### src/rtl/xadc_drp_pkg.sv
// Shared constants, the XADC init table and the writer FSM state type.
package xadc_drp_pkg;

    localparam int unsigned ADDR_W = 7;
    localparam int unsigned DATA_W = 16;

    localparam logic [ADDR_W-1:0] CFG0 = 7'h40;
    localparam logic [ADDR_W-1:0] CFG1 = 7'h41;
    localparam logic [ADDR_W-1:0] SEQ0 = 7'h48;
    localparam logic [ADDR_W-1:0] SEQ1 = 7'h49;

    localparam int unsigned INIT_LEN = 4;
    localparam int unsigned IDX_W    = $clog2(INIT_LEN);

    // Sequencer mode (CFG1) goes last so the channel selects are in place first.
    localparam logic [ADDR_W-1:0] INIT_ADDR [INIT_LEN] = '{CFG0, SEQ0, SEQ1, CFG1};
    localparam logic [DATA_W-1:0] INIT_DATA [INIT_LEN] = '{16'h0000, 16'h4701, 16'h000C, 16'h2000};

    typedef enum logic [2:0] {
        IDLE,
        INIT_WR,
        USER_WR,
        WAIT_WR,
        RD,
        WAIT_RD,
        NEXT
    } state_t;

endpackage

### src/rtl/xadc_drp_if.sv
// DRP bus between a write master and the XADC primitive.
interface xadc_drp_if;
    import xadc_drp_pkg::*;

    logic [ADDR_W-1:0] DADDR;
    logic              DEN;
    logic              DWE;
    logic [DATA_W-1:0] DI;
    logic [DATA_W-1:0] DO;
    logic              DRDY;

    modport master (output DADDR, DEN, DWE, DI, input DO, DRDY);
    modport slave  (input DADDR, DEN, DWE, DI, output DO, DRDY);

endinterface

### src/rtl/xadc_drp_timeout.sv
// DRDY watchdog: reloads on clear, counts down while run, flags expiry at zero.
module xadc_drp_timeout #(
    parameter int unsigned TIMEOUT_CYC = 64
) (
    input  logic clk,
    input  logic rst_n,
    input  logic clear,
    input  logic run,
    output logic expired
);

    localparam logic [7:0] LOAD = 8'(TIMEOUT_CYC - 1);

    logic [7:0] cnt;

    always_ff @(posedge clk or negedge rst_n) begin
        if (!rst_n) begin
            cnt <= '0;
        end else if (clear) begin
            cnt <= LOAD;
        end else if (run && cnt != '0) begin
            cnt <= cnt - 8'd1;
        end
    end

    assign expired = run && (cnt == '0);

endmodule

### src/rtl/xadc_drp_writer.sv
// XADC DRP write master: runs the init table after reset/START, then serves
// single user writes, optionally verifying each write by read-back.
module xadc_drp_writer
    import xadc_drp_pkg::*;
#(
    parameter int unsigned NUM_INIT    = 4,
    parameter int unsigned TIMEOUT_CYC = 64,
    parameter bit          VERIFY      = 1'b1
) (
    input  logic              DCLK,
    input  logic              RESET,
    input  logic              START,
    input  logic              WR_REQ,
    input  logic [ADDR_W-1:0] WR_ADDR,
    input  logic [DATA_W-1:0] WR_DATA,
    output logic              WR_ACK,
    xadc_drp_if.master        drp,
    output logic              BUSY,
    output logic              INIT_DONE,
    output logic              ERR,
    output logic [ADDR_W-1:0] ERR_ADDR
);

    localparam logic [7:0] LAST = 8'(NUM_INIT - 1);

    state_t            state, state_n;
    logic [7:0]        idx, idx_n;
    logic              src_user;
    logic              boot;
    logic [ADDR_W-1:0] addr_q;
    logic [DATA_W-1:0] data_q;
    logic              ld_init, ld_user, fail, ack_n, done_set, clr_status;
    logic              to_run, to_expired;

    always_ff @(posedge DCLK or negedge RESET) begin
        if (!RESET) state <= IDLE;
        else        state <= state_n;
    end

    always_comb begin
        state_n    = state;
        idx_n      = idx;
        ld_init    = 1'b0;
        ld_user    = 1'b0;
        fail       = 1'b0;
        ack_n      = 1'b0;
        done_set   = 1'b0;
        clr_status = 1'b0;
        case (state)
            IDLE: begin
                // Reset leaves boot set so init runs without a START pulse;
                // WR_REQ is ignored in the ack cycle so a held request is not re-served.
                if (START || boot) begin
                    state_n    = INIT_WR;
                    idx_n      = '0;
                    ld_init    = 1'b1;
                    clr_status = 1'b1;
                end else if (WR_REQ && !WR_ACK) begin
                    state_n = USER_WR;
                    ld_user = 1'b1;
                end
            end
            INIT_WR, USER_WR: state_n = WAIT_WR;
            WAIT_WR: begin
                if (drp.DRDY) begin
                    if (VERIFY)        state_n = RD;
                    else if (src_user) begin state_n = IDLE; ack_n = 1'b1; end
                    else               state_n = NEXT;
                end else if (to_expired) begin
                    fail    = 1'b1;
                    state_n = IDLE;
                    ack_n   = src_user;
                end
            end
            RD: state_n = WAIT_RD;
            WAIT_RD: begin
                if (drp.DRDY) begin
                    fail = (drp.DO != data_q);
                    if (src_user)  begin state_n = IDLE; ack_n = 1'b1; end
                    else if (fail) state_n = IDLE;
                    else           state_n = NEXT;
                end else if (to_expired) begin
                    fail    = 1'b1;
                    state_n = IDLE;
                    ack_n   = src_user;
                end
            end
            NEXT: begin
                if (idx == LAST) begin
                    done_set = 1'b1;
                    state_n  = IDLE;
                end else begin
                    idx_n   = idx + 8'd1;
                    ld_init = 1'b1;
                    state_n = INIT_WR;
                end
            end
            default: state_n = IDLE;
        endcase
    end

    always_ff @(posedge DCLK or negedge RESET) begin
        if (!RESET) begin
            idx       <= '0;
            boot      <= 1'b1;
            src_user  <= 1'b0;
            addr_q    <= '0;
            data_q    <= '0;
            WR_ACK    <= 1'b0;
            INIT_DONE <= 1'b0;
            ERR       <= 1'b0;
            ERR_ADDR  <= '0;
        end else begin
            idx    <= idx_n;
            WR_ACK <= ack_n;
            if (ld_init) begin
                boot     <= 1'b0;
                src_user <= 1'b0;
                addr_q   <= INIT_ADDR[idx_n[IDX_W-1:0]];
                data_q   <= INIT_DATA[idx_n[IDX_W-1:0]];
            end
            if (ld_user) begin
                src_user <= 1'b1;
                addr_q   <= WR_ADDR;
                data_q   <= WR_DATA;
            end
            if (clr_status) begin
                ERR       <= 1'b0;
                ERR_ADDR  <= '0;
                INIT_DONE <= 1'b0;
            end
            if (done_set) INIT_DONE <= 1'b1;
            if (fail) begin
                ERR <= 1'b1;
                if (!ERR) ERR_ADDR <= addr_q;
            end
        end
    end

    assign drp.DEN   = (state == INIT_WR) || (state == USER_WR) || (state == RD);
    assign drp.DWE   = (state == INIT_WR) || (state == USER_WR);
    assign drp.DADDR = addr_q;
    assign drp.DI    = data_q;
    assign BUSY      = (state != IDLE);
    assign to_run    = (state == WAIT_WR) || (state == WAIT_RD);

    xadc_drp_timeout #(.TIMEOUT_CYC(TIMEOUT_CYC)) u_timeout (
        .clk     (DCLK),
        .rst_n   (RESET),
        .clear   (drp.DEN),
        .run     (to_run),
        .expired (to_expired)
    );

endmodule

### src/flat_wrapper.sv
// flat-port wrapper written by rule: the top's interface ports become plain ports
module xadc_drp_writer_flat import xadc_drp_pkg::*;
#(
    parameter int unsigned NUM_INIT    = 4,
    parameter int unsigned TIMEOUT_CYC = 64,
    parameter bit          VERIFY      = 1'b1
)
  (DCLK, RESET, START, WR_REQ, WR_ADDR, WR_DATA, WR_ACK, BUSY, INIT_DONE, ERR, ERR_ADDR, drp_DADDR, drp_DEN, drp_DWE, drp_DI, drp_DO, drp_DRDY);
  xadc_drp_if drp_i ();
  input  logic DCLK;
  input  logic RESET;
  input  logic START;
  input  logic WR_REQ;
  input  logic [ADDR_W-1:0] WR_ADDR;
  input  logic [DATA_W-1:0] WR_DATA;
  output logic WR_ACK;
  output logic BUSY;
  output logic INIT_DONE;
  output logic ERR;
  output logic [ADDR_W-1:0] ERR_ADDR;
  output wire logic [$bits(drp_i.DADDR)-1:0] drp_DADDR;
  output wire logic [$bits(drp_i.DEN)-1:0] drp_DEN;
  output wire logic [$bits(drp_i.DWE)-1:0] drp_DWE;
  output wire logic [$bits(drp_i.DI)-1:0] drp_DI;
  input wire logic [$bits(drp_i.DO)-1:0] drp_DO;
  input wire logic [$bits(drp_i.DRDY)-1:0] drp_DRDY;
  assign drp_DADDR = drp_i.DADDR;
  assign drp_DEN = drp_i.DEN;
  assign drp_DWE = drp_i.DWE;
  assign drp_DI = drp_i.DI;
  assign drp_i.DO = drp_DO;
  assign drp_i.DRDY = drp_DRDY;
  xadc_drp_writer #(.NUM_INIT(NUM_INIT), .TIMEOUT_CYC(TIMEOUT_CYC), .VERIFY(VERIFY)) u_core (.DCLK(DCLK), .RESET(RESET), .START(START), .WR_REQ(WR_REQ), .WR_ADDR(WR_ADDR), .WR_DATA(WR_DATA), .WR_ACK(WR_ACK), .drp(drp_i), .BUSY(BUSY), .INIT_DONE(INIT_DONE), .ERR(ERR), .ERR_ADDR(ERR_ADDR));
endmodule
### config.mk
export PLATFORM = asap7
export DESIGN_NAME = xadc_drp_writer_flat
export DESIGN_NICKNAME = d
export VERILOG_FILES = /design/src/rtl/xadc_drp_pkg.sv /design/src/rtl/xadc_drp_if.sv /design/src/rtl/xadc_drp_timeout.sv /design/src/rtl/xadc_drp_writer.sv /design/src/flat_wrapper.sv
export SDC_FILE = /design/constraint.sdc
export NUM_CORES = 1
export LEC_CHECK = 0
export BUFFER_PORTS_ARGS = -buffer_cell BUFx2_ASAP7_75t_R
export CORE_MARGIN = 2
export CORE_UTILIZATION = 55
export CORNER = BC
export CTS_CLUSTER_DIAMETER = 30
export DETAILED_ROUTE_END_ITERATION = 6
export PLACE_DENSITY = 0.88
export SLEW_MARGIN = 30
export SYNTH_ARGS = -nofsm -noshare
export SYNTH_HDL_FRONTEND = slang
export SYNTH_HIERARCHICAL = 1
export SYNTH_MINIMUM_KEEP_SIZE = 0
export SYNTH_SLANG_ARGS = --single-unit
### constraint.sdc
# times in ps, capacitances in fF
create_clock -name DCLK -period 460 [get_ports DCLK]
set_input_delay 69 -clock DCLK [delete_from_list [all_inputs] [get_ports DCLK]]
set_output_delay 69 -clock DCLK [all_outputs]
set_load 1 [all_outputs]
### Word level (Yosys, flattened, before mapping)

Cells that the tools add are included.

* register bits after elaboration: 54
* input bits: 44
* word-level logic and storage cells: 96

* add/subtract/negate cells: 2
* magnitude comparators: 1
* eq/ne operators: 11
* mux-type cells: 50
* bitwise logic cells: 1
* reductions and logical operators: 19

Operators by type and width (number)
* two-way mux 16 bit: 4
* two-way mux 7 bit: 7
* binary-select mux 16 bit (select 2 bit): 1
* two-way mux 8 bit: 4
* two-way mux 1 bit: 21
* two-way mux 3 bit: 7
* case mux 3 bit (6 select lines): 1
* inequality test 16 bit: 1
* case mux 8 bit (2 select lines): 1
* binary-select mux 7 bit (select 2 bit): 1
* nonzero test 2 bit: 5
* == test 3 bit, second input constant: 3
* adder 8 x 1 -> 8 bit, second input constant: 1
* == test 8 x 2 -> 1 bit, second input constant: 1
* zero test 8 bit: 1
* nonzero test 8 bit: 1
* subtractor 8 x 1 -> 8 bit, second input constant: 1
* == test 3 x 2 -> 1 bit, second input constant: 2
* case mux 1 bit (2 select lines): 3
* logical OR 1 bit: 4
* == test 3 x 1 -> 1 bit, second input constant: 1
* greater-or-equal comparator 3 bit, second input constant: 1
* logical AND 1 bit: 3
* zero test 3 bit: 1
* 8 further kinds: 8

### Depth between registers and ports, before layout

Gate-level depths: netlist (run 1).

* depth in word-level cells: 9
* mapped depth: 13

### Cells and area by module

The synthesis (run 1) kept the hierarchy.

By module, submodules not included
* xadc_drp_writer: times used 1, cells each 273, area each 39.585 um2, sequential area each 17.438 um2
* xadc_drp_timeout: times used 1, cells each 49, area each 7.086 um2, sequential area each 3.033 um2

### Worst setup path after synthesis (run 1)

Ideal clock, no wire load.

* path type: register to register
* start point: register u_core.state[1]
* end point: register u_core.ERR_ADDR[0]
* setup time: 14.9 ps
* arrival: 280.9 ps
* required time: 445.1 ps
* setup slack: 164.2 ps
* cell stages (with the launch flop): 14
* clock period less this slack: 295.8 ps
* path through: DFFASRHQNx1 BUFx2 XOR2x2 AND2x2 BUFx2 NAND2x1 NOR2x1 OR2x2 AND4x1 OR2x2 AO21x1 BUFx2 OAI22x1 AO221x1

* word-level cells in the longest chain between the ends: 7
* elaborated cells on any way between the ends: 13

RTL lines
* from (decl): RTL line xadc_drp_writer.sv:26 `state_t state, state_n;`
* from (signal assigned): RTL line xadc_drp_writer.sv:37 `else state <= state_n;`
* == test 3 x 2 -> 1 bit / == test 3 bit (equally long branches): RTL line xadc_drp_writer.sv:145 `assign to_run = (state == WAIT_WR) || (state == WAIT_RD);`
* logical OR 1 bit *: RTL line xadc_drp_writer.sv:145
* net u_core.to_run: RTL line xadc_drp_writer.sv:33 `logic to_run, to_expired;`
* logical AND 1 bit *: RTL line xadc_drp_timeout.sv:26 `assign expired = run && (cnt == '0);`
* net u_core.to_expired: RTL line xadc_drp_writer.sv:33
* two-way mux 1 bit *: RTL line xadc_drp_writer.sv:69, xadc_drp_writer.sv:82
* two-way mux 1 bit (on tied branches): RTL line xadc_drp_writer.sv:77, xadc_drp_writer.sv:65
* case mux 1 bit (2 select lines) *: RTL line xadc_drp_writer.sv:49 `case (state)`
* two-way mux 7 bit *: RTL line xadc_drp_writer.sv:133 `if (fail) begin`
* to (signal assigned): RTL line xadc_drp_writer.sv:135 `if (!ERR) ERR_ADDR <= addr_q;`
* to (decl): RTL line xadc_drp_writer.sv:21 `output logic [ADDR_W-1:0] ERR_ADDR`

Mark *: on every way through the listed nets, which the timed path passes. The rest lies on a longest branch.
A chain may end at the register's enable or synchronous reset.

### Final worst setup path (run 1)

Ends and elaborated chain as after synthesis.

==> flow_metrics.tcl, run 1 <==
set metrics [dict create \
    outcome "finished, final reports clean" \
    internal_power_uw 507.8 \
    drt-initial-drc-count 88 \
    m4_usage_pct 2.954 \
    nets 489 \
    grt_pass1_wl_um 1650 \
    fin_tns_setup_ps 0 \
    via_count 3548 \
    die_y_um 13.21 \
    max_slew_margin_pct 43.39 \
    rsz0062_at_grt "no" \
    chipWidth_um 13.21 \
    grt_overflow 0 \
    clockPowerShare_pct 11.8 \
    layout_commonest_cell "BUFx2" \
    hpwlAfterDp_um 808.7 \
    m3WireLength_um 496 \
    die-area_sq_um 174.5 \
    grt_max_degree 55 \
    crit_required_ps 491 \
    routed_wl_um 1039 \
    m4_length_um 130 \
    gp_congestion 0.5507 \
    cp-startpoint "u_core/state[1]" \
    tightestPinTransition_ps 181.2 \
    grt_usage_pct 7.130 \
    synth_top_area_cell "DFFASRHQNx1" \
    worstSetupPathType "reg -> reg" \
    p_leak_uw 0.02733 \
    hold_viol 0 \
    ant_nets 0 \
    r2r_cells 10 \
    min_from "WR_ADDR[0]" \
    use_m2_pct 14.51 \
    avgRoutedWirePerCell_um 2.029 \
    fin_skew_ps 4.962 \
    report.final.setup_viol 0 \
    syn_to_final_growth_pct 20.18 \
    firstDrtPassIters 4 \
    p_seq_share_pct 35.3 \
    place_ws_ps 155.0 \
    syn-instance-count 322 \
    avgSynthCellArea_sq_um 0.1449 \
    peakVddDrop_mv 3.687 \
    m2_length_um 341 \
    critical_path_arrival_ps 345 \
    coreArea_sq_um 81.31 \
    fillCellCount 432 \
    power_density_mw_per_mm2 14910 \
    drc 0 \
    cts_resized 0 \
    synth-seq-cells 54 \
    critPathCaptureType "register" \
    clock_latency_ps 44 \
    clock-sinks 54 \
    yosysWarnings 34 \
    clk_pin_slew_ps 37 \
    grt_pass1_vias 3337 \
    numCtsBuffers 5 \
    final_cell_mix "BUFx2 (84), DFFASRHQNx1 (54), TIEHIx1 (54)" \
    regToRegSetupSlack_ps 145 \
    final_max_slew_viol_count 0 \
    ys_types 41 \
    crit_path_max_fanout 15 \
    post-route-period-util_pct 68.37 \
    synth.top_cell.area_share_pct 43.86 \
    layout-drive-gt1-share_pct 34.98 \
    p_comb_share_pct 52.9 \
    n_antenna_cell 0 \
    swShare_pct 39.29 \
    post-cts-setup-buffer-count 0 \
    pin_count 80 \
    power.switching_uw 328.7 \
    clockRootBuffer "BUFx2" \
    grtUsagem3_pct 14.16 \
    portBuffers 79 \
    fin_crit_ps 314.5 \
    busiest_layer "M2" \
    h-tree-depth 2 \
    drv_cap 0 \
    r2r-end "u_core/ERR_ADDR[0]" \
    dpl.cell_count 504 \
    r2r_start "u_core/state[1]" \
    floorplan.rows 33 \
    initial_core_util_pct 57.40 \
    whs_path_depth 3 \
    tritoncts "built" \
    synth_area_leaders "DFFASRHQNx1 (44%), AO21x1 (5.1%), XNOR2x2 (4.8%)" \
    fin_cells 512 \
    start_kind "register" \
    hold-path-endpoint "u_core/drp.DADDR[0]" \
    finalWorstSetupSlack_ps 145.5 \
    hp-class "in -> reg" \
    ctsHoldBuffers 0 \
    synth_area_sq_um 46.67 \
    fmax_ghz 3.180 \
    vias_per_cell 6.930 \
    cts_max_path_buffers 2 \
    ys_seq_area_share_pct 43.86 \
]
## metrics by stage
stage | total power [uW] | area, sq um | hold slack (ps) | util, %
after CTS | 839.8 | 56.09 | 32.28 | 68.98
after global routing | 869.9 | 56.09 | 30.08 | 68.98
after floorplan | 659.6 | 48.95 | 42.79 | -
after detailed placement | 744.0 | 55.23 | 46.06 | 67.92
after global placement | 736.9 | 55.23 | 45.76 | 67.92
final | 836.6 | 56.09 | 32.80 | 68.98
## worst max-delay path by stage
stage	to	slack, ps	cells after the start
floorplan	u_core/ERR_ADDR[0]	164	13
global placement	u_core/ERR_ADDR[1]	164	10
detailed placement	u_core/ERR_ADDR[0]	155	10
CTS	u_core/ERR_ADDR[0]	149	10
global route	u_core/ERR_ADDR[0]	137	10
finish	u_core/ERR_ADDR[0]	145	10
## power groups by stage
| stage | combinational (uW) | sequential [uW] | clock [uW] |
|---|---|---|---|
| final | 443 | 295 | 98.9 |
| after global routing | 465 | 300 | 105 |
| after CTS | 445 | 295 | 99.5 |
| after detailed placement | 445 | 299 | 0 |
| after global placement | 439 | 298 | 0 |
| after floorplan | 379 | 281 | 0 |
## worst max-delay path, stage by stage, from the launching register on
cell	delay, ps
DFFASRHQNx1	83
XOR2x2	36
AND2x2	24
NAND2x1	17
NOR2x1	11
OR2x2	20
AND4x1	17
OR2x2	19
AO21x1	35
OAI22x1	17
AO221x1	19
## metal layers
metal | share of wire, % | vias up
M1 | - | 1311
M2 | 33 | 1885
M3 | 48 | 288
M4 | 13 | 64
M5 | 6.6 | 0
M6 | 0 | 0
M7 | 0 | -
## Yosys cell counts
cell type,instances
AND2x2,14
AND3x1,23
AND3x2,1
AND3x4,2
AND4x1,6
AND4x2,3
AND5x1,1
AO21x1,27
AO221x1,10
AO221x2,5
AO222x2,1
AO22x1,1
AO31x2,1
AO32x1,2
AOI211x1,2
AOI21x1,4
BUFx2,10
BUFx3,1
BUFx6f,4
DFFASRHQNx1,54
INVx1,50
INVx5,1
NAND2x1,13
NAND3x1,2
NOR2x1,8
NOR2x2,1
NOR3x1,1
OA211x2,6
OA21x2,6
OA22x2,3
OA33x2,1
OAI21x1,7
OAI22x1,8
OR2x2,5
OR3x1,10
OR3x2,1
OR4x1,5
OR5x1,2
TIEHIx1,2
XNOR2x2,14
XOR2x2,4
## flip-flops by register name (all words and copies together) (netlist names)
signal	flops
u_core/boot	1
u_core/drp.DADDR	7
u_core/idx	8
u_core/drp.DI	16
u_core/WR_ACK	1
u_core/u_timeout/cnt	8
u_core/ERR_ADDR	7
u_core/src_user	1
u_core/INIT_DONE	1
u_core/ERR	1
u_core/state	3
## final cells by class
type	instances	area (sq um)	share of cell area, %
clock buffer	7	0.7727	1.378
sequential	54	20.47	36.50
inverter	51	2.289	4.081
clock inverter	1	0.08748	0.1560
timing repair buffer	79	5.759	10.27
tie	54	2.362	4.211
multi-input combinational	200	22.42	39.98
tap	66	1.925	3.431
## cell families (layout without fill, tap and decap cells)
group	count (synthesis)	count (layout)	synth area share (%)
XOR/XNOR	18	18	6.186
AND/OR/NAND/NOR	98	98	20.24
flip-flops	54	54	43.86
other	2	54	0.1874
buffers and inverters	66	138	7.904
AO/OA/AOI/OAI	84	84	21.62
(Power assumes the default switching activity.)
==> run 2: changes to the inputs <==
--- a/config.mk
+++ b/config.mk
@@ -5,13 +5,14 @@
 export SDC_FILE = /design/constraint.sdc
 export NUM_CORES = 1
 export LEC_CHECK = 0
+export ABC_AREA = 1
 export BUFFER_PORTS_ARGS = -buffer_cell BUFx2_ASAP7_75t_R
 export CORE_MARGIN = 2
-export CORE_UTILIZATION = 55
+export CORE_UTILIZATION = 51
 export CORNER = BC
 export CTS_CLUSTER_DIAMETER = 30
 export DETAILED_ROUTE_END_ITERATION = 6
-export PLACE_DENSITY = 0.88
+export PLACE_DENSITY = 0.85
 export SLEW_MARGIN = 30
 export SYNTH_ARGS = -nofsm -noshare
 export SYNTH_HDL_FRONTEND = slang
==> constraint.sdc (replaced) <==
# times in ps, capacitances in fF
create_clock -name DCLK -period 260 [get_ports DCLK]
set_input_delay 39 -clock DCLK [delete_from_list [all_inputs] [get_ports DCLK]]
set_output_delay 39 -clock DCLK [all_outputs]
set_load 1 [all_outputs]
==> flow_metrics.tcl, run 2 <==
set metrics [dict create \
    clock-sinks 54 \
    hold_viol 0 \
    initial_core_util_pct 53.40 \
    crit_path_max_fanout 7 \
    m3WireLength_um 572 \
    firstDrtPassIters 3 \
    fin_crit_ps 251.7 \
    start_kind "register" \
    m2_length_um 388 \
    synth_area_sq_um 54.73 \
    largest_reg_flops 16 \
    hp-class "in -> reg" \
    max_slew_margin_pct 70.95 \
    pin_count 80 \
    finalWorstSetupSlack_ps 8.252 \
    gp_congestion 0.5826 \
    numCtsBuffers 5 \
    cts_max_path_buffers 2 \
    hold-path-endpoint "u_core/drp.DADDR[0]" \
    drv_cap 0 \
    ys_types 39 \
    fin_skew_ps 4.830 \
    fmax_ghz 3.972 \
    layout-drive-gt1-share_pct 33.21 \
    final_cell_mix "BUFx2 (87), INVx1 (67), DFFASRHQNx1 (54), TIEHIx1 (54), NAND2x1 (49)" \
    tightestPinTransition_ps 92.96 \
    via_count 3873 \
    report.final.setup_viol 0 \
    hpwlAfterDp_um 963.3 \
    grt_overflow 0 \
    avgRoutedWirePerCell_um 1.885 \
    grt_usage_pct 6.768 \
    final_max_slew_viol_count 0 \
    post-route-period-util_pct 96.83 \
    crit_required_ps 289 \
    r2r_cells 13 \
    m4_length_um 95 \
    synth_area_leaders "DFFASRHQNx1 (37%), NAND2x1 (7.8%), NOR2x1 (5.6%)" \
    n_antenna_cell 0 \
    die_y_um 14.36 \
    clock_latency_ps 44 \
    syn-instance-count 398 \
    drt-initial-drc-count 112 \
    synth_top_area_cell "DFFASRHQNx1" \
    synth.top_cell.area_share_pct 37.40 \
    worstSetupPathType "reg -> reg" \
    drc 0 \
    synthArstFlopShare_pct 100.0 \
    die-area_sq_um 206.2 \
    power_density_mw_per_mm2 24750 \
    p_leak_uw 0.03344 \
    floorplan.rows 37 \
    coreArea_sq_um 102.5 \
    grt_pass1_wl_um 1834 \
    grt_pass1_vias 3744 \
    clockRootBuffer "BUFx2" \
    portBuffers 79 \
    postLayoutCoreUtil_pct 63.71 \
    syn_to_final_growth_pct 19.31 \
    h-tree-depth 2 \
    synth_common_cells "INVx1 (67), DFFASRHQNx1 (54), NAND2x1 (49)" \
    min_from "WR_ADDR[0]" \
    place_ws_ps 11.89 \
    yosysMostFrequentCell "INVx1" \
    routed_wl_um 1150 \
    r2r_start "u_core/state[1]" \
    synth-main-ff-cell "DFFASRHQNx1" \
    regToRegSetupSlack_ps 8 \
    fin_tns_setup_ps 0 \
    peakVddDrop_mv 7.448 \
    avgSynthCellArea_sq_um 0.1375 \
    critPathCaptureType "register" \
    outcome "finished, final reports clean" \
    r2r-end "u_core/ERR_ADDR[0]" \
    yosysWarnings 34 \
    critical_path_arrival_ps 281 \
    layout_commonest_cell "BUFx2" \
    synth-seq-cells 54 \
    clk_pin_slew_ps 35 \
    tritoncts "built" \
    ant_nets 0 \
    nets 580 \
    vias_per_cell 6.349 \
    ys_seq_area_share_pct 37.40 \
    chipWidth_um 14.36 \
    whs_path_depth 3 \
    grt_max_degree 37 \
]
[run 2: cells by family after synthesis]
| kind of cell | share of synthesized area [%] |
|---|---|
| buf+inv | 8.045 |
| flops | 37.40 |
| compound gates | 21.28 |
| simple gates | 26.66 |
| other cells | 0.1598 |
| xor+xnor | 6.446 |
[run 2: worst max path at each step]
| stage | cells past startpoint | slack [ps] | end | start |
|---|---|---|---|---|
| global route | 13 | -0.6 | u_core/ERR_ADDR[0] | u_core/state[1] |
| finish | 13 | 8 | u_core/ERR_ADDR[0] | u_core/state[1] |
| global placement | 12 | 17 | u_core/ERR_ADDR[5] | u_core/state[1] |
| detailed placement | 12 | 12 | u_core/ERR_ADDR[0] | u_core/state[1] |
| floorplan | 12 | 9 | u_core/ERR_ADDR[0] | u_core/state[1] |
| CTS | 12 | 5 | u_core/ERR_ADDR[0] | u_core/state[1] |
[run 2: timing repair]
item                                   in CTS  in global routing
resized for setup                           0                  1
setup buffers                               0                  1
setup endpoints to repair                   0                  8
endpoints found under the hold margin       9                  0
hold buffers                                1                  0
[run 2: layer usage]
layer  track usage, %  share of wire [%]  up-vias
M3              13.98                 50      250
M5              3.527                8.1        0
M7                  0                  0        -
M4              1.715                8.3       70
M1                  -                  -     1488
M6                  0                  0        0
M2              13.73                 34     2065
[run 2: power by group]
part           internal, uW  switching, uW
Combinational           427            562
Sequential              393            103
Clock                  36.1           95.9
Total                   856            760
[run 2: final cells by class]
cell class	count	area, sq um
sequential	54	20.47
multi-input combinational	259	29.80
tap	74	2.158
clock buffer	7	0.5103
tie	54	2.362
timing repair buffer	88	6.590
inverter	74	3.412
fill	538	37.19
[run 2: metrics by stage]
step                      instance area [sq um]  hold slack [ps]  power [uW]  cells
after global placement                    64.56            38.19        1481    601
after global routing                      65.30            2.560        1683    610
final                                     65.30            4.722        1616    610
after detailed placement                  64.56            39.14        1495    601
after CTS                                 65.14            4.486        1622    609
after floorplan                           57.02            13.21        1304    450
[run 2: critical path, stage by stage (launching register included)]
cell and delay (ps):
DFFASRHQNx1 54, INVx1 13, OR3x1 29, INVx1 13, AO21x2 17, INVx3 10, NOR2x1 12, NOR2x1 12
NOR2x1 15, INVx1 11, AOI21x1 12, BUFx6f 17, OAI21x1 9, NAND2x1 10
